The PDK used here is IHP SG13G2 with a modified .lib file: the timing, capacitance and power values were changed, while the .lef, .gds and wire RC files are unchanged. All results below are for the modified .lib, and differ from what the original PDK gives.

===== src/rtl/cpu_pkg.sv =====
// Shared CPU core definitions: GPR geometry and the debug
// register-access FSM state encoding.
package cpu_pkg;

  localparam int NUM_GPR = 32;
  localparam int GPR_AW  = 5;

  typedef enum logic [2:0] {
    S_IDLE,
    S_RD_ISSUE,
    S_RD_CAPTURE,
    S_WRITE,
    S_RESP
  } dbg_state_t;

endpackage


===== src/rtl/regfile_dbg_port.sv =====
// Debug-side GPR access port: abstract read/write commands from the
// debug module, burst reads, one response per register.
module regfile_dbg_port
  import cpu_pkg::*;
#(
  parameter int XW = 32
) (
  input  logic              clk,
  input  logic              rst_n,
  input  logic              halted_ip,
  input  logic              cmd_valid_ip,
  output logic              cmd_ready_op,
  input  logic              cmd_write_ip,
  input  logic [GPR_AW-1:0] cmd_addr_ip,
  input  logic [GPR_AW-1:0] cmd_count_ip,
  input  logic [XW-1:0]     cmd_wdata_ip,
  output logic              rsp_valid_op,
  input  logic              rsp_ready_ip,
  output logic [XW-1:0]     rsp_rdata_op,
  output logic              rsp_err_op,
  output logic              rsp_last_op,
  output logic              dbg_active_op,
  output logic [GPR_AW-1:0] rf_rd_addr_op,
  input  logic [XW-1:0]     rf_rd_data_ip,
  output logic [GPR_AW-1:0] rf_wr_addr_op,
  output logic [XW-1:0]     rf_wr_data_op,
  output logic              rf_wr_en_op
);

  dbg_state_t        r_state;
  dbg_state_t        w_state_nxt;
  logic [GPR_AW-1:0] r_addr;
  logic [GPR_AW-1:0] r_rem;
  logic [XW-1:0]     r_wdata;
  logic [XW-1:0]     r_rdata;
  logic              r_err;

  logic              w_accept;
  logic [GPR_AW:0]   w_end;
  logic              w_cmd_err;
  logic              w_last;
  logic              w_rsp_hs;
  logic              w_in_rd;

  assign w_accept  = cmd_valid_ip && (r_state == S_IDLE);
  // Carry out of the 6-bit sum means the burst runs past x31.
  assign w_end     = {1'b0, cmd_addr_ip} + {1'b0, cmd_count_ip};
  assign w_cmd_err = !halted_ip
                   || (cmd_write_ip && (cmd_count_ip != '0))
                   || w_end[GPR_AW];
  assign w_last    = r_err || (r_rem == '0);
  assign w_rsp_hs  = (r_state == S_RESP) && rsp_ready_ip;
  assign w_in_rd   = (r_state == S_RD_ISSUE)
                   || (r_state == S_RD_CAPTURE);

  always_ff @(posedge clk or negedge rst_n) begin
    if (!rst_n) begin
      r_state <= S_IDLE;
    end else begin
      r_state <= w_state_nxt;
    end
  end

  always_comb begin
    w_state_nxt = r_state;
    unique case (r_state)
      S_IDLE: begin
        if (w_accept) begin
          if (w_cmd_err)         w_state_nxt = S_RESP;
          else if (cmd_write_ip) w_state_nxt = S_WRITE;
          else                   w_state_nxt = S_RD_ISSUE;
        end
      end
      S_RD_ISSUE:   w_state_nxt = S_RD_CAPTURE;
      S_RD_CAPTURE: w_state_nxt = S_RESP;
      S_WRITE:      w_state_nxt = S_RESP;
      S_RESP: begin
        if (w_rsp_hs) begin
          if (w_last)         w_state_nxt = S_IDLE;
          else if (halted_ip) w_state_nxt = S_RD_ISSUE;
          else                w_state_nxt = S_RESP;
        end
      end
      default: w_state_nxt = S_IDLE;
    endcase
  end

  always_ff @(posedge clk or negedge rst_n) begin
    if (!rst_n) begin
      r_addr  <= '0;
      r_rem   <= '0;
      r_wdata <= '0;
      r_rdata <= '0;
      r_err   <= 1'b0;
    end else if (w_accept) begin
      r_addr  <= cmd_addr_ip;
      r_rem   <= w_cmd_err ? '0 : cmd_count_ip;
      r_wdata <= cmd_write_ip ? cmd_wdata_ip : '0;
      r_rdata <= '0;
      r_err   <= w_cmd_err;
    end else if (r_state == S_RD_CAPTURE) begin
      r_rdata <= rf_rd_data_ip;
    end else if (w_rsp_hs && !w_last) begin
      r_rdata <= '0;
      // Halt lost: replace the next beat with a terminal error.
      if (!halted_ip) begin
        r_err <= 1'b1;
      end else begin
        r_addr <= r_addr + 1'b1;
        r_rem  <= r_rem - 1'b1;
      end
    end
  end

  always_comb begin
    cmd_ready_op  = (r_state == S_IDLE);
    dbg_active_op = (r_state != S_IDLE);
    rsp_valid_op  = (r_state == S_RESP);
    rsp_rdata_op  = rsp_valid_op ? r_rdata : '0;
    rsp_err_op    = rsp_valid_op && r_err;
    rsp_last_op   = rsp_valid_op && w_last;
    rf_rd_addr_op = w_in_rd ? r_addr : '0;
    rf_wr_en_op   = (r_state == S_WRITE) && (r_addr != '0);
    rf_wr_addr_op = (r_state == S_WRITE) ? r_addr : '0;
    rf_wr_data_op = (r_state == S_WRITE) ? r_wdata : '0;
  end

endmodule

===== config.mk =====
export PLATFORM = ihp-sg13g2
export DESIGN_NAME = regfile_dbg_port
export DESIGN_NICKNAME = d
export VERILOG_FILES = /design/src/rtl/cpu_pkg.sv /design/src/rtl/regfile_dbg_port.sv
export SDC_FILE = /design/constraint.sdc
export NUM_CORES = 1
export LEC_CHECK = 0
export ABC_AREA = 1
export BUFFER_PORTS_ARGS = -buffer_cell sg13g2_buf_4
export CORE_UTILIZATION = 51
export CTS_CLUSTER_DIAMETER = 200
export CTS_CLUSTER_SIZE = 8
export DETAILED_ROUTE_END_ITERATION = 8
export HOLD_SLACK_MARGIN = 0.03
export LIB_FILES = /design/modified/sg13g2_stdcell_typ_1p20V_25C.lib
export PLACE_DENSITY = 0.9
export SLEW_MARGIN = 20
export SYNTH_ARGS = -nofsm -noshare
export SYNTH_HDL_FRONTEND = slang
export SYNTH_SLANG_ARGS = --single-unit

===== constraint.sdc =====
create_clock -name clk -period 1.5 [get_ports clk]
set_input_delay 0.075 -clock clk [delete_from_list [all_inputs] [get_ports clk]]
set_output_delay 0.075 -clock clk [all_outputs]
set_load 0.02 [all_outputs]

===== ihp-sg13g2_excerpts/config.mk =====
# Excerpt of ihp-sg13g2/config.mk
# The design's config.mk overrides what is set with ?=.
export DONT_USE_CELLS += \
sg13g2_lgcp_1 \
sg13g2_sighold \
sg13g2_slgcp_1 \
sg13g2_dfrbp_2
export MIN_ROUTING_LAYER    ?= Metal2
export MAX_ROUTING_LAYER    ?= Metal5

===== ihp-sg13g2_excerpts/tech.lef =====
# Excerpt of ihp-sg13g2/lef/sg13g2_tech.lef
LAYER Metal1
  TYPE ROUTING ;
  DIRECTION HORIZONTAL ;
  PITCH 0.42 ;
  WIDTH 0.16 ;
END Metal1
LAYER Metal2
  TYPE ROUTING ;
  DIRECTION VERTICAL ;
  PITCH 0.48 ;
  WIDTH 0.20 ;
END Metal2
LAYER Metal3
  TYPE ROUTING ;
  DIRECTION HORIZONTAL ;
  PITCH 0.42 ;
  WIDTH 0.20 ;
END Metal3
LAYER Metal4
  TYPE ROUTING ;
  DIRECTION VERTICAL ;
  PITCH 0.48 ;
  WIDTH 0.20 ;
END Metal4
LAYER Metal5
  TYPE ROUTING ;
  DIRECTION HORIZONTAL ;
  PITCH 0.42 ;
  WIDTH 0.20 ;
END Metal5
# Excerpt of ihp-sg13g2/lef/sg13g2_stdcell.lef
SITE CoreSite
  CLASS CORE ;
  SIZE 0.48 BY 3.78 ;
END CoreSite

===== ihp-sg13g2_excerpts/setRC.tcl =====
# Excerpt of ihp-sg13g2/setRC.tcl
# kohm/um and pF/um, for estimates until the routed wires are extracted.
set_layer_rc -layer Metal2 -resistance 2.53519E-03 -capacitance 1.69121E-04
set_layer_rc -layer Metal3 -resistance 1.54329E-03 -capacitance 1.82832E-04
set_layer_rc -layer Metal4 -resistance 6.31424E-04 -capacitance 1.66454E-04
set_layer_rc -layer Metal5 -resistance 6.84051E-04 -capacitance 8.57431E-05
set_wire_rc -signal -resistance 2.07259E-03 -capacitance 1.73072E-04
set_wire_rc -clock -resistance 2.48603E-03 -capacitance 1.44812E-04

===== ihp-sg13g2_excerpts/modified/cells.lib =====
/* modified .lib (not the original values) */
/* An excerpt, not the whole library; the values are the modified ones that the flow read. It holds,
   for a selection of cell families, the type with the most instances after synthesis (run 1). Some
   cells of the worst setup path after synthesis (run 1) are included. Delay tables are given for
   some arcs of that path, cut to the rows and columns near its slews and loads. Where several
   tables fit an arc's edges, the slowest sets its delay; tables that set no delay on this path are
   left out. The other tables are samples, cut to their first index points. Other cells, attributes
   and tables are omitted. */
/* /design/modified/sg13g2_stdcell_typ_1p20V_25C.lib (modified) */
library (sg13g2_stdcell_typ_1p20V_25C) {
  delay_model : table_lookup;
  capacitive_load_unit (1,pf);
  leakage_power_unit : "1pW";
  time_unit : "1ns";
  voltage_unit : "1V";
  input_threshold_pct_fall : 50;
  input_threshold_pct_rise : 50;
  nom_voltage : 1.2;
  output_threshold_pct_fall : 50;
  output_threshold_pct_rise : 50;
  slew_lower_threshold_pct_fall : 20;
  slew_lower_threshold_pct_rise : 20;
  slew_upper_threshold_pct_fall : 80;
  slew_upper_threshold_pct_rise : 80;
  power_lut_template (POWER_7x7ds1) {
    variable_1 : input_transition_time;
    variable_2 : total_output_net_capacitance;
  }
  lu_table_template (TIMING_DELAY_7x7ds1) {
    variable_1 : input_net_transition;
    variable_2 : total_output_net_capacitance;
  }
  power_lut_template (passive_POWER_7x1ds1) {
    variable_1 : input_transition_time;
  }
  cell (sg13g2_a21oi_1) {
    area : 9.072;
    cell_leakage_power : 214.072;
    pin (Y) {
      direction : "output";
      function : "!((A1*A2)+B1)";
      timing () {
        related_pin : "B1";
        timing_sense : negative_unate;
        timing_type : combinational;
        when : "(A1 * !A2)";
        cell_fall (TIMING_DELAY_7x7ds1) {
          index_1 ("0.0186, 0.0966");
          index_2 ("0.001, 0.0234");
          values ( \
            "0.0276038, 0.0921978", \
            "0.0546201, 0.149449" \
          );
        }
      }
    }
    pin (A1) {
      direction : "input";
      capacitance : 0.00382768;
    }
    pin (A2) {
      direction : "input";
      capacitance : 0.00387285;
    }
    pin (B1) {
      direction : "input";
      capacitance : 0.00365543;
    }
  }
  cell (sg13g2_and3_1) {
    area : 12.7008;
    cell_leakage_power : 180.394;
    pin (X) {
      direction : "output";
      function : "(A*B*C)";
      timing () {
        related_pin : "A";
        timing_sense : positive_unate;
        timing_type : combinational;
        cell_rise (TIMING_DELAY_7x7ds1) {
          index_1 ("0.0186, 0.0966");
          index_2 ("0.001, 0.0234");
          values ( \
            "0.140245, 0.258192", \
            "0.189852, 0.308596" \
          );
        }
      }
    }
    pin (A) {
      direction : "input";
      capacitance : 0.00253572;
    }
    pin (B) {
      direction : "input";
      capacitance : 0.00251441;
    }
    pin (C) {
      direction : "input";
      capacitance : 0.00252248;
    }
  }
  cell (sg13g2_buf_1) {
    area : 7.2576;
    cell_leakage_power : 185.333;
    pin (X) {
      direction : "output";
      function : "A";
    }
    pin (A) {
      direction : "input";
      capacitance : 0.00237656;
    }
  }
  cell (sg13g2_buf_4) {
    area : 14.5152;
    pin (X) {
      direction : "output";
      function : "A";
      timing () {
        related_pin : "A";
        timing_sense : positive_unate;
        timing_type : combinational;
        cell_rise (TIMING_DELAY_7x7ds1) {
          index_1 ("0.0186, 0.0966");
          index_2 ("0.001, 0.0936");
          values ( \
            "0.0687368, 0.142078", \
            "0.109185, 0.183673" \
          );
        }
      }
    }
    pin (A) {
      direction : "input";
      capacitance : 0.00388726;
    }
  }
  cell (sg13g2_dfrbpq_1) {
    area : 48.9888;
    cell_leakage_power : 459.464;
    pin (Q) {
      direction : "output";
      function : "IQ";
      timing () {
        related_pin : "CLK";
        timing_sense : non_unate;
        timing_type : rising_edge;
        cell_fall (TIMING_DELAY_7x7ds1) {
          index_1 ("0.0186, 0.0966");
          index_2 ("0.001, 0.0234");
          values ( \
            "0.180513, 0.244668", \
            "0.224516, 0.288818" \
          );
        }
      }
    }
    pin (CLK) {
      direction : "input";
      capacitance : 0.00357289;
      internal_power () {
        rise_power (passive_POWER_7x1ds1) {
          index_1 ("0.0186, 0.0966, 0.174");
          values ( \
            "0.0219831, 0.0212144, 0.0212669" \
          );
        }
      }
    }
    pin (D) {
      direction : "input";
      capacitance : 0.00183131;
    }
    pin (RESET_B) {
      direction : "input";
      capacitance : 0.00656179;
    }
    ff (IQ,IQN) {
      clear : "RESET_B'";
      clocked_on : "CLK";
      next_state : "D";
    }
  }
  cell (sg13g2_inv_1) {
    area : 5.4432;
    cell_leakage_power : 81.2741;
    pin (Y) {
      direction : "output";
      function : "!(A)";
      timing () {
        related_pin : "A";
        timing_sense : negative_unate;
        timing_type : combinational;
        cell_rise (TIMING_DELAY_7x7ds1) {
          index_1 ("0.0186, 0.0966, 0.174");
          index_2 ("0.001, 0.0234");
          values ( \
            "0.0316696, 0.130741", \
            "0.0613434, 0.196164", \
            "0.0761673, 0.247986" \
          );
        }
      }
      internal_power () {
        related_pin : "A";
        rise_power (POWER_7x7ds1) {
          index_1 ("0.0186, 0.0966, 0.174");
          index_2 ("0.001, 0.0234");
          values ( \
            "0.00200425, 0.00257734", \
            "0.00200365, 0.00225832", \
            "0.00224585, 0.0021848" \
          );
        }
      }
    }
    pin (A) {
      direction : "input";
      capacitance : 0.00341227;
    }
  }
  cell (sg13g2_nand2_1) {
    area : 7.2576;
    cell_leakage_power : 153.554;
    pin (Y) {
      direction : "output";
      function : "!(A*B)";
    }
    pin (A) {
      direction : "input";
      capacitance : 0.0043289;
    }
    pin (B) {
      direction : "input";
      capacitance : 0.00446718;
    }
  }
  cell (sg13g2_nand2_2) {
    area : 10.8864;
    pin (Y) {
      direction : "output";
      function : "!(A*B)";
      timing () {
        related_pin : "A";
        timing_sense : negative_unate;
        timing_type : combinational;
        cell_fall (TIMING_DELAY_7x7ds1) {
          index_1 ("0.0186, 0.0966, 0.174, 0.3294");
          index_2 ("0.001, 0.0468, 0.078");
          values ( \
            "0.0374746, 0.173457, 0.26323", \
            "0.0656967, 0.229345, 0.320208", \
            "0.0816202, 0.277888, 0.374325", \
            "0.103053, 0.354263, 0.466999" \
          );
        }
      }
    }
    pin (A) {
      direction : "input";
      capacitance : 0.00838743;
    }
    pin (B) {
      direction : "input";
      capacitance : 0.0085697;
    }
  }
  cell (sg13g2_nor2_2) {
    area : 10.8864;
    pin (Y) {
      direction : "output";
      function : "!(A+B)";
      timing () {
        related_pin : "B";
        timing_sense : negative_unate;
        timing_type : combinational;
        cell_rise (TIMING_DELAY_7x7ds1) {
          index_1 ("0.0186, 0.0966");
          index_2 ("0.0234, 0.039");
          values ( \
            "0.108256, 0.158023", \
            "0.145234, 0.196118" \
          );
        }
      }
    }
    pin (A) {
      direction : "input";
      capacitance : 0.00568725;
    }
    pin (B) {
      direction : "input";
      capacitance : 0.00549223;
    }
  }
  cell (sg13g2_nor2b_1) {
    area : 9.072;
    cell_leakage_power : 186.269;
    pin (Y) {
      direction : "output";
      function : "!(A+!B_N)";
      internal_power () {
        related_pin : "B_N";
        rise_power (POWER_7x7ds1) {
          index_1 ("0.0186, 0.0966");
          index_2 ("0.001, 0.0234, 0.039");
          values ( \
            "0.00724729, 0.00752511, 0.00750527", \
            "0.00708181, 0.00743741, 0.00759302" \
          );
        }
      }
    }
    pin (A) {
      direction : "input";
      capacitance : 0.00286501;
    }
    pin (B_N) {
      direction : "input";
      capacitance : 0.00222061;
    }
  }
  cell (sg13g2_o21ai_1) {
    area : 9.072;
    cell_leakage_power : 167.165;
    pin (Y) {
      direction : "output";
      function : "!((A1+A2)*B1)";
      timing () {
        related_pin : "A1";
        timing_sense : negative_unate;
        timing_type : combinational;
        cell_rise (TIMING_DELAY_7x7ds1) {
          index_1 ("0.0186, 0.0966, 0.174");
          index_2 ("0.001, 0.0234");
          values ( \
            "0.0735256, 0.24599", \
            "0.104883, 0.281635", \
            "0.125272, 0.312142" \
          );
        }
      }
    }
    pin (A1) {
      direction : "input";
      capacitance : 0.00407958;
    }
    pin (A2) {
      direction : "input";
      capacitance : 0.00404213;
    }
    pin (B1) {
      direction : "input";
      capacitance : 0.00388365;
    }
  }
  cell (sg13g2_xnor2_1) {
    area : 14.5152;
    cell_leakage_power : 286.307;
    pin (Y) {
      direction : "output";
      function : "!(A^B)";
      timing () {
        related_pin : "A";
        timing_sense : non_unate;
        timing_type : combinational;
        cell_rise (TIMING_DELAY_7x7ds1) {
          index_1 ("0.0186, 0.0966, 0.174");
          index_2 ("0.001, 0.0234, 0.039");
          values ( \
            "0.0478686, 0.164045, 0.243185", \
            "0.0721053, 0.192353, 0.271814", \
            "0.0871615, 0.216803, 0.29695" \
          );
        }
      }
    }
    pin (A) {
      direction : "input";
      capacitance : 0.0081516;
    }
    pin (B) {
      direction : "input";
      capacitance : 0.00737805;
    }
  }
}

The following results are with the modified .lib, not the original.
### Use of the excerpt's cells after synthesis (run 1)

Cells by type
* inv_1: count 84, total area 457.2 um^2
* dfrbpq_1: count 78, total area 3821.1 um^2
* nor2b_1: count 76, total area 689.5 um^2
* a21oi_1: count 41, total area 372.0 um^2
* and3_1: count 32, total area 406.4 um^2
* buf_1: count 21, total area 152.4 um^2
* nand2_1: count 8, total area 58.1 um^2
* o21ai_1: count 7, total area 63.5 um^2
* buf_4: count 6, total area 87.1 um^2
* nor2_2: count 3, total area 32.7 um^2
* nand2_2: count 2, total area 21.8 um^2
* xnor2_1: count 1, total area 14.5 um^2
* types not in the excerpt (10): count 129, total area 1167.2 um^2
* all cells: count 488, total area 7343.4 um^2

### Cell delays on the worst setup path before layout (run 1)

No wires, ideal clock.

* kind: register to register
* clock arrival at the launching flip-flop: 0.0000 ns

Arc by arc
* dfrbpq_1: timing arc CLK->Q, edges rise->fall, slew at the input 0.0000 ns, load capacitance 0.0160 pF, cell delay 0.2130 ns
* nor2_2: timing arc A->Y, edges fall->rise, slew at the input 0.0673 ns, load capacitance 0.0109 pF, cell delay 0.0931 ns
* inv_2: timing arc A->Y, edges rise->fall, slew at the input 0.0763 ns, load capacitance 0.0081 pF, cell delay 0.0640 ns
* nor2_2: timing arc B->Y, edges fall->rise, slew at the input 0.0439 ns, load capacitance 0.0320 pF, cell delay 0.1479 ns
* nand2_2: timing arc A->Y, edges rise->fall, slew at the input 0.1627 ns, load capacitance 0.0174 pF, cell delay 0.1480 ns
* inv_2: timing arc A->Y, edges fall->rise, slew at the input 0.1156 ns, load capacitance 0.0126 pF, cell delay 0.0934 ns
* buf_4: timing arc A->X, edges rise->rise, slew at the input 0.0762 ns, load capacitance 0.0298 pF, cell delay 0.1216 ns
* buf_4: timing arc A->X, edges rise->rise, slew at the input 0.0469 ns, load capacitance 0.0253 pF, cell delay 0.1028 ns
* and3_1: timing arc A->X, edges rise->rise, slew at the input 0.0419 ns, load capacitance 0.0037 pF, cell delay 0.1695 ns
* a21oi_1: timing arc B1->Y, edges rise->fall, slew at the input 0.0566 ns, load capacitance 0.0034 pF, cell delay 0.0491 ns
* inv_1: timing arc A->Y, edges fall->rise, slew at the input 0.0706 ns, load capacitance 0.0018 pF, cell delay 0.0560 ns

* arrival: 1.2584 ns
* required time: 1.3565 ns
* path slack: 0.0981 ns

The following results are with the modified .lib, not the original.
==> results of run 1 <==
final cells by class:
class	count	share of cell area, %
clock buffer	19	3.70
multi-input combinational	289	25.2
timing repair buffer	271	33.0
sequential	78	33.7
inverter	88	4.40
power groups by stage:
stage,clock network (mW),logic (mW),registers [mW]
after floorplan,0,1.87,7.71
after global placement,0,2.64,7.78
after detailed placement,0,2.76,7.81
after CTS,1.93,2.99,7.75
after global routing,2.03,3.88,7.85
final,1.93,3.69,7.80
kinds of logic (layout without fill, tap and decap cells):
family                 count (synthesis)  count (layout)
AND/OR/NAND/NOR                      203             203
flip-flops                            78              78
AO/OA/AOI/OAI                         84              84
XOR/XNOR                               2               2
buffers and inverters                121             378
cells in the final DEF, fill, tap and decap left out, types with 30 or more instances in the layout:
master,synthesis,routed
buf_4,6,173
inv_1,84,82
nor2_1,51,45
buf_1,21,37
and3_1,32,32
dlygate4sd3_1,0,33
a22oi_1,35,35
dfrbpq_1,78,73
a21oi_1,41,38
buf_8,0,30
nor2b_1,76,55
how the worst min path moves through the flow:
stage | from | end | slack [ns]
CTS | rf_rd_data_ip[17] | r_rdata[17] | 0.04
detailed placement | rst_n | r_wdata[17] | 0.30
global placement | rst_n | r_wdata[17] | 0.30
global route | rf_rd_data_ip[1] | r_rdata[1] | 0.03
floorplan | rst_n | r_addr[0] | 0.19
finish | rf_rd_data_ip[1] | r_rdata[1] | 0.05
sequential cells by signal, summed over array words and instances (netlist names):
signal / cells
r_state: 3
r_rdata: 32
r_rem: 5
r_wdata: 32
r_err: 1
r_addr: 5
critical path, cell delays in order (launching register included):
cell and delay, ns:
dfrbpq_2 0.25, nor2_2 0.11, inv_2 0.09, nor2_2 0.10
nand2_2 0.14, buf_1 0.20, buf_2 0.16, o21ai_1 0.08
o21ai_1 0.09, nor2b_1 0.10, nor2_1 0.07
metal layers:
| layer | up-vias | part of all wire, % | track usage [%] |
|---|---|---|---|
| Metal2 | 2020 | 51 | 29.2 |
| Metal3 | 178 | 43 | 17.8 |
| Metal5 | - | 0.0047 | 0 |
| Metal4 | 2 | 5.6 | 0.419 |
| Metal1 | 2142 | - | - |
per-stage QoR:
step / cells / hold slack, ns / TNS [ns] / instance area (um2) / total power [mW]
CTS: 736 / 0.0362 / 0 / 10900 / 12.7
global placement: 679 / 0.303 / 0 / 9850 / 10.4
global route: 745 / 0.0297 / -1.98 / 11400 / 13.8
detailed placement: 679 / 0.303 / -1.95 / 9850 / 10.6
finish: 745 / 0.0486 / -0.0790 / 11400 / 13.4
floorplan: 488 / 0.189 / 0 / 7340 / 9.57
repair_timing:
action	CTS	global route
pin swaps	4	22
hold buffers	32	1
endpoints found under the hold margin	35	1
resized for setup	20	86
setup buffers	6	9
endpoints found under the setup margin	85	135
==> qor.csv, run 1 <==
stage,metric,value,unit
synth,mapped cell area,7340,um2
pwr,Sw Ratio,17.9,%
pwr,Comb pwr share,27.5,%
synth,complex-gate fraction of the synthesized area,11.3,%
synth,top-count cell post-synth,inv_1,
global_routing,pin count of the biggest net entering global routing,17,
pwr,P_sw,2.40,mW
synth,mux cell area share after synthesis,0,%
synth,Synth cell types,22,
place,input/output buffers,159,
pwr,peak supply drop,0.0199,V
timing,Slew headroom,81.6,%
worst_setup_path,reg2reg start,r_state[0],
worst_setup_path,Crit. Startpoint,r_state[0],
cts,CTS root buf,buf_4,
synth,register area share after synthesis,52.0,%
timing,Fmax achieved,648,MHz
synth,biggest area consumer among synthesized cells,dfrbpq_1,
cts,"CTS clk-pin slew, worst paths",0.04,ns
cts,CTS tree,built,
global_routing,GRT Total Usage,11.5,%
cts,cts bufs inserted,17,
place,GPL Wtd Cong,0.577,
detailed_routing,via count,4342,
detailed_routing,"wirelength, routed",21400,um
detailed_routing,Routed Antenna Nets,0,
synth,Synthesis Warnings,1,
worst_setup_path,"reg-to-reg slack, setup",-0.04,ns
pwr,Internal,11.0,mW
timing,Slew @ Worst Pin,0.461,ns
floorplan,placeable core area,14000,um2
cts,Num Clock Sinks,78,
timing,# setup viols final,4,
detailed_routing,Metal2 WL,11000,um
detailed_routing,Metal3 routed WL,9190,um
synth,syn_nets,568,
detailed_routing,WL Metal4,1190,um
worst_setup_path,R2R depth,10,
layout,Final nets,825,
worst_setup_path,crit start category,flop,
floorplan,Chip Height,155,um
floorplan,Ports,160,
layout,ratio of cells with drive above 1 in the final layout,36.4,%
run_status,failing checks,"fanout limit, setup timing",
layout,final design utilization,81.3,%
synth,"top cells by area, synth","dfrbpq_1, nor2b_1, inv_1",
pwr,pwr dens,1180,nW/um2
worst_setup_path,R2R Path End,r_addr[1],
cts,Clock Latency Late Sink,0.33,ns
cts,Longest Clk Path Bufs,2,
floorplan,FP Rows,31,
pwr,part of the power in registers,58.1,%
detailed_routing,Initial DRT Pass Iterations,5,
synth,Seq cells post-synth,78,
worst_setup_path,Critical Path End Type,flop,
synth,Mapped Cells,488,
worst_setup_path,critical path type,reg2reg,
worst_setup_path,Critical Path AT,1.72,ns
synth,"Avg Cell Area, Syn",15.1,um2
timing,RSZ-0062 raised after global routing,true,
worst_hold_path,hold path depth,3,
layout,register area,3830,um2
synth,Simple-Gate Fraction of Synth Area,25.6,%
layout,multi-input logic area,2870,um2
worst_setup_path,CP Max Fanout,8,
place,pre-CTS setup slack,-0.103,ns
timing,max-fanout violation count,1,
detailed_routing,Residual DRC,0,
pwr,clock power share,14.4,%
layout,# diodes,0,
run_status,run status,"complete, but fails checks",
timing,Final Hold Fails,0,
timing,Final min period,1.54,ns
layout,# fillers,496,
run,Max-cap violations,0,
timing,Setup WS post-layout,-0.0427,ns
global_routing,initial antenna violation count,0,
worst_setup_path,Worst Setup EP,r_addr[1],
global_routing,first-pass GRT wire length,31000,um
synth,XOR/XNOR Fraction of Synth Area,0.395,%
floorplan,Well Taps,0,
floorplan,DIE AREA,24000,um2
cts,Max H-tree Level,4,
global_routing,number of global-route vias before repair,4350,
detailed_routing,Routed wire per std cell,28.7,um
floorplan,starting density of the core,52.4,%
detailed_routing,Vias/cell,5.83,
worst_hold_path,Min-Delay Path Class,in2reg,
synth,synth cell count leaders,"inv_1, dfrbpq_1, nor2b_1, nor2_1, a21oi_1",
timing,pins over their slew limit,0,
floorplan,chip width,155,um
worst_setup_path,critical path required time,1.68,ns
timing,fin crit share,103,%
detailed_routing,starting DRC count in detailed routing,266,
pwr,P_leak,371,nW
synth,largest family of logic cells by synthesized area,simple AND/OR/NAND/NOR gates,
timing,Final Skew,0.00548,ns
synth,ys flop type,dfrbpq_1,
place,DPL Wire Length,14900,um
synth,area share of the largest cell type after synthesis,52.0,%
layout,P&R area growth vs syn,54.9,%
global_routing,grt total ovfl,0,
No activity file was read; power rests on OpenSTA's default activity.
==> inputs of run 2 (changes only) <==
Settings changed: BUFFER_PORTS_ARGS -buffer_cell sg13g2_buf_4 to -buffer_cell sg13g2_buf_2, SETUP_SLACK_MARGIN set to 0.15.
The following results are with the modified .lib, not the original.
==> run 2 against run 1 <==
Net effect: the run still ends with fanout limit, setup timing unresolved; cell area is 3.8% higher; register-to-register slack worse by 0.12 ns; critical endpoint is now r_addr[4]; worst hold slack worse by 0.0099 ns; routed wire length is 14% higher; sequential share of layout area is 1.2 points lower; flip-flop and latch count stayed put; global-route usage is 0.58 points higher; power is 11% higher.
==> qor.csv, run 2 (same netlist as run 1, synthesis figures left out) <==
stage,metric,value,unit
place,placed inst area,9050,um2
detailed_routing,Initial DRT Pass Iterations,4,
pwr,Final Total Pwr,14.9,mW
worst_hold_path,Min-Delay Path Class,in2reg,
cts,"CTS clk-pin slew, worst paths",0.04,ns
detailed_routing,starting DRC count in detailed routing,457,
pwr,P_leak,367,nW
layout,P&R area growth vs syn,60.8,%
layout,# diodes,0,
cts,CTS tree,built,
worst_setup_path,crit start category,flop,
detailed_routing,Residual DRC,0,
layout,Largest regs,"r_rdata: 32 flops, r_wdata: 32 flops",
timing,fin crit share,111,%
pwr,pwr dens,1260,nW/um2
floorplan,placeable core area,14000,um2
timing,Final min period,1.66,ns
floorplan,DIE AREA,24000,um2
timing,Final Skew,0.00459,ns
timing,Slew headroom,84.5,%
floorplan,FP Rows,31,
global_routing,GRT Total Usage,12.1,%
timing,pins over their slew limit,0,
global_routing,initial antenna violation count,0,
run_status,failing checks,"fanout limit, setup timing",
place,GPL Wtd Cong,0.611,
timing,Setup WS post-layout,-0.158,ns
floorplan,chip width,155,um
layout,Final nets,854,
floorplan,starting density of the core,52.4,%
worst_setup_path,critical path type,reg2reg,
floorplan,Ports,160,
timing,Fmax achieved,603,MHz
global_routing,first-pass GRT wire length,32500,um
detailed_routing,Routed Antenna Nets,0,
global_routing,grt total ovfl,0,
cts,cts bufs inserted,17,
layout,final design utilization,84.3,%
detailed_routing,Routed wire per std cell,31.0,um
place,DPL Wire Length,14200,um
cts,Longest Clk Path Bufs,2,
worst_setup_path,Critical Path End Type,flop,
layout,Layout Cell Area excl Fill,11800,um2
cts,Max H-tree Level,4,
worst_setup_path,CP Max Fanout,8,
timing,Slew @ Worst Pin,0.390,ns
run,Max-cap violations,0,
timing,# setup viols final,13,
floorplan,Well Taps,0,
timing,max-fanout violation count,1,
layout,most frequent cells in the layout,"buf_2, inv_1, dfrbpq_1",
detailed_routing,via count,4804,
worst_setup_path,Critical Path AT,1.85,ns
cts,Num Clock Sinks,78,
timing,Final Hold Fails,0,
global_routing,number of global-route vias before repair,4534,
worst_setup_path,critical path required time,1.69,ns
timing,RSZ-0062 raised after global routing,true,
cts,CTS root buf,buf_4,
layout,ratio of cells with drive above 1 in the final layout,42.6,%
layout,"leading cell type in the layout, fill and taps excluded",buf_2,
pwr,peak supply drop,0.0168,V
floorplan,Chip Height,155,um
cts,Clock Latency Late Sink,0.33,ns
global_routing,pin count of the biggest net entering global routing,17,
detailed_routing,Vias/cell,6.10,
place,input/output buffers,159,
detailed_routing,"wirelength, routed",24400,um
run_status,run status,"complete, but fails checks",
-- run 2: cell types whose count changed in the layout (fill, tap and decap cells not counted), moves of 7 or more --
cell	change
buf_8	+29
nor2b_2	+23
nor3_1	-7
nor2_1	-8
buf_16	+9
nor3_2	+7
buf_1	+29
nor2b_1	-23
buf_2	+133
nor2_2	+8
buf_4	-158
-- run 2: power by group --
| part | total (mW) | internal (mW) | switching, mW |
|---|---|---|---|
| logic | 4.91 | 3.19 | 1.72 |
| registers | 7.82 | 7.47 | 0.347 |
| clock network | 2.14 | 1.46 | 0.672 |
-- run 2: final timing paths --
check | depth (start not counted) | slack, ns | endpoint | start
max in group asynchronous | 4 | 0.55 | r_rdata[6] | rst_n
worst max-delay path | 14 | -0.16 | r_addr[4] | r_state[2]
worst min register to register | 2 | 0.39 | r_wdata[8] | r_wdata[8]
min in group asynchronous | 2 | 0.36 | r_wdata[20] | rst_n
worst max register to register | 14 | -0.16 | r_addr[4] | r_state[2]
worst min-delay path | 3 | 0.04 | r_rdata[25] | rf_rd_data_ip[25]
-- run 2: worst max-delay path, stage by stage, from the launching register on --
cell,delay [ns]
dfrbpq_2,0.23
nor2_2,0.09
inv_2,0.08
nor2_2,0.10
nand2_2,0.14
inv_4,0.08
buf_1,0.10
buf_8,0.08
buf_16,0.08
buf_16,0.07
nor2_1,0.05
a22oi_1,0.15
nor2_1,0.11
nor2_1,0.10
inv_1,0.07
-- run 2: routing by layer --
layer	up-vias	global-route usage, %	wire length (um)
Metal2	2259	31.4	12200
Metal1	2208	-	-
Metal4	2	1.14	2370
Metal3	335	17.6	9830
Metal5	-	0	14
-- run 2: timing repair --
| item | in CTS | in global routing |
|---|---|---|
| resized for setup | 95 | 109 |
| pin swaps | 21 | 24 |
| setup endpoints to repair | 150 | 157 |
| setup buffers | 24 | 16 |
| endpoints found under the hold margin | 33 | 0 |
| hold buffers | 33 | 0 |
-- run 2: area by class of cell --
class	instances	area, um2
Inverter	88	515
Clock buffer	32	515
Multi-Input combinational cell	289	3070
Timing Repair Buffer	300	3880
Sequential cell	78	3830
Fill cell	434	2200
-- run 2: metrics by stage --
stage	setup WS, ns	TNS [ns]	hold slack (ns)	cells
5_1_grt	-0.290	-6.65	0.0133	787
3_3_place_gp	0.0882	0	0.326	682
4_1_cts	0.0720	0	0.0365	771
6_report	-0.158	-0.433	0.0388	787
2_1_floorplan	0.120	0	0.189	488
3_5_place_dp	0.0216	0	0.330	682
==> inputs of run 3 (changes only) <==
Settings changed: CORE_UTILIZATION 51 to 55, PLACE_DENSITY 0.9 to 0.95.
Clock period 1.5 ns to 2.1 ns, I/O delays scaled along.
The following results are with the modified .lib, not the original.
==> run 3 against run 2 <==
Net effect: the run ends with fanout limit unresolved; setup slack improved by 0.45 ns; power fell by 41%; fmax fell by 8.2%; clock power fell by 37%; flip-flop and latch count did not move; clock skew barely moved; sequential power fell by 29%; core utilization fell by 11 points; clock-buffer cell count fell by 13; largest power group unchanged.
==> qor.csv, run 3 (same netlist as run 1, synthesis figures left out) <==
stage,metric,value,unit
floorplan,Chip Height,151,um
global_routing,pin count of the biggest net entering global routing,17,
detailed_routing,Metal3 routed WL,7740,um
detailed_routing,Initial DRT Pass Iterations,4,
worst_setup_path,Worst Setup EP,r_wdata[25],
worst_setup_path,critical path required time,2.28,ns
pwr,P_leak,335,nW
layout,final non-filler cell total,699,
layout,"leading cell type in the layout, fill and taps excluded",buf_2,
layout,ratio of cells with drive above 1 in the final layout,27.6,%
pwr,P_sw,1.48,mW
timing,pins over their slew limit,0,
global_routing,grt total ovfl,0,
detailed_routing,starting DRC count in detailed routing,258,
floorplan,starting density of the core,56.2,%
detailed_routing,Vias/cell,5.64,
run_status,failing checks,fanout limit,
place,placed inst area,8880,um2
pwr,part of the power in registers,63.6,%
detailed_routing,via count,3942,
floorplan,DIE AREA,22700,um2
timing,Final Hold Fails,0,
layout,most frequent cells in the layout,"buf_2, inv_1, dfrbpq_1",
detailed_routing,highest routed layer,Metal4,
layout,P&R area growth vs syn,29.6,%
detailed_routing,Residual DRC,0,
worst_setup_path,Crit. Startpoint,r_state[0],
run,Max-cap violations,0,
place,input/output buffers,159,
timing,Fmax achieved,554,MHz
layout,# diodes,0,
timing,Slew @ Worst Pin,0.399,ns
timing,max-fanout violation count,1,
timing,fin crit share,86.0,%
worst_setup_path,R2R depth,11,
floorplan,placeable core area,13100,um2
pwr,clock power share,15.6,%
run_status,run status,"complete, but fails checks",
timing,Final TNS setup,0,ns
detailed_routing,Routed Antenna Nets,0,
floorplan,FP Rows,30,
worst_setup_path,Critical Path End Type,flop,
timing,RSZ-0062 raised after global routing,false,
cts,CTS tree,built,
timing,# setup viols final,0,
layout,# fillers,581,
floorplan,chip width,151,um
place,GPL Wtd Cong,0.602,
pwr,Sw Ratio,17.0,%
global_routing,GRT Total Usage,10.0,%
worst_setup_path,"reg-to-reg slack, setup",0.29,ns
detailed_routing,Metal2 WL,8500,um
worst_setup_path,Critical Path AT,1.98,ns
cts,Longest Clk Path Bufs,2,
cts,cts bufs inserted,17,
pwr,Internal,7.23,mW
place,Inst Count DP,666,
global_routing,number of global-route vias before repair,4009,
timing,Final min period,1.81,ns
cts,CTS root buf,buf_4,
detailed_routing,Routed wire per std cell,24.1,um
cts,Max H-tree Level,4,
pwr,pwr dens,914,nW/um2
pwr,peak supply drop,0.0147,V
timing,Slew headroom,84.1,%
layout,Layout Cell Area excl Fill,9520,um2
layout,final design utilization,72.8,%
worst_hold_path,Hold Startpoint,rf_rd_data_ip[5],
cts,Clock Latency Late Sink,0.33,ns
detailed_routing,"wirelength, routed",16800,um
worst_hold_path,Min-Delay Path Class,in2reg,
floorplan,Well Taps,0,
detailed_routing,WL Metal4,575,um
timing,Final Skew,0.00420,ns
pwr,Comb pwr share,20.8,%
cts,"CTS clk-pin slew, worst paths",0.03,ns
pwr,Final Total Pwr,8.70,mW
worst_setup_path,R2R Path End,r_wdata[25],
worst_hold_path,hold path depth,3,
floorplan,Ports,160,
worst_setup_path,critical path type,reg2reg,
global_routing,first-pass GRT wire length,25800,um
cts,Num Clock Sinks,78,
place,DPL Wire Length,13800,um
worst_setup_path,crit start category,flop,
layout,Largest regs,"r_rdata: 32 flops, r_wdata: 32 flops",
global_routing,initial antenna violation count,0,
worst_setup_path,CP Max Fanout,8,
layout,Final nets,779,
worst_setup_path,reg2reg start,r_state[0],
[run 3: power by group through the flow]
stage          clock network [mW]  logic [mW]  registers (mW)
6_report                     1.35        1.81            5.54
5_1_grt                      1.44        1.97            5.57
4_1_cts                      1.37        1.79            5.53
3_5_place_dp                    0        1.76            5.57
3_3_place_gp                    0        1.70            5.55
2_1_floorplan                   0        1.33            5.50
[run 3: critical path: stages, from the launching register on]
cell and delay (ns):
dfrbpq_1 0.25, nor2_2 0.10, inv_2 0.07, nor2_2 0.13, nand2_2 0.16, inv_4 0.11, buf_1 0.16, buf_1 0.16
buf_1 0.16, and3_1 0.22, a21oi_1 0.06, inv_1 0.08
[run 3: per-stage QoR]
step	setup WS, ns	hold slack [ns]
floorplan	0.698	0.219
global placement	0.343	0.352
detailed placement	0.145	0.355
CTS	0.182	0.0303
global route	0.146	0.0305
finish	0.294	0.0394
[run 3: final cells by class]
cell class | count | area (um2) | area share [%]
Sequential cell | 78 | 3820 | 40.2
Multi-Input combinational cell | 289 | 2740 | 28.8
Timing Repair Buffer | 225 | 2040 | 21.4
Inverter | 88 | 490 | 5.15
Clock buffer | 19 | 421 | 4.42
[run 3: repair_timing]
action / 4_1_cts / 5_1_grt
endpoints found under the setup margin: 4 / 25
hold endpoints to repair: 12 / 1
setup buffers: 0 / 2
hold buffers: 11 / 1
resized for setup: 1 / 1
cloned: 0 / 0
pin swaps: 0 / 2
[run 3: worst min-delay path by stage]
| stage | end | slack, ns |
|---|---|---|
| CTS | r_rdata[8] | 0.03 |
| detailed placement | r_wdata[7] | 0.36 |
| global placement | r_rdata[29] | 0.35 |
| floorplan | r_addr[0] | 0.22 |
| global route | r_rdata[25] | 0.03 |
| finish | r_rdata[5] | 0.04 |
[run 3: layer usage]
metal   up-vias  global-route usage (%)
Metal1     2044                       -
Metal2     1773                    25.2
Metal3      125                    16.0
Metal4        0                  0.0204
Metal5        -                       0
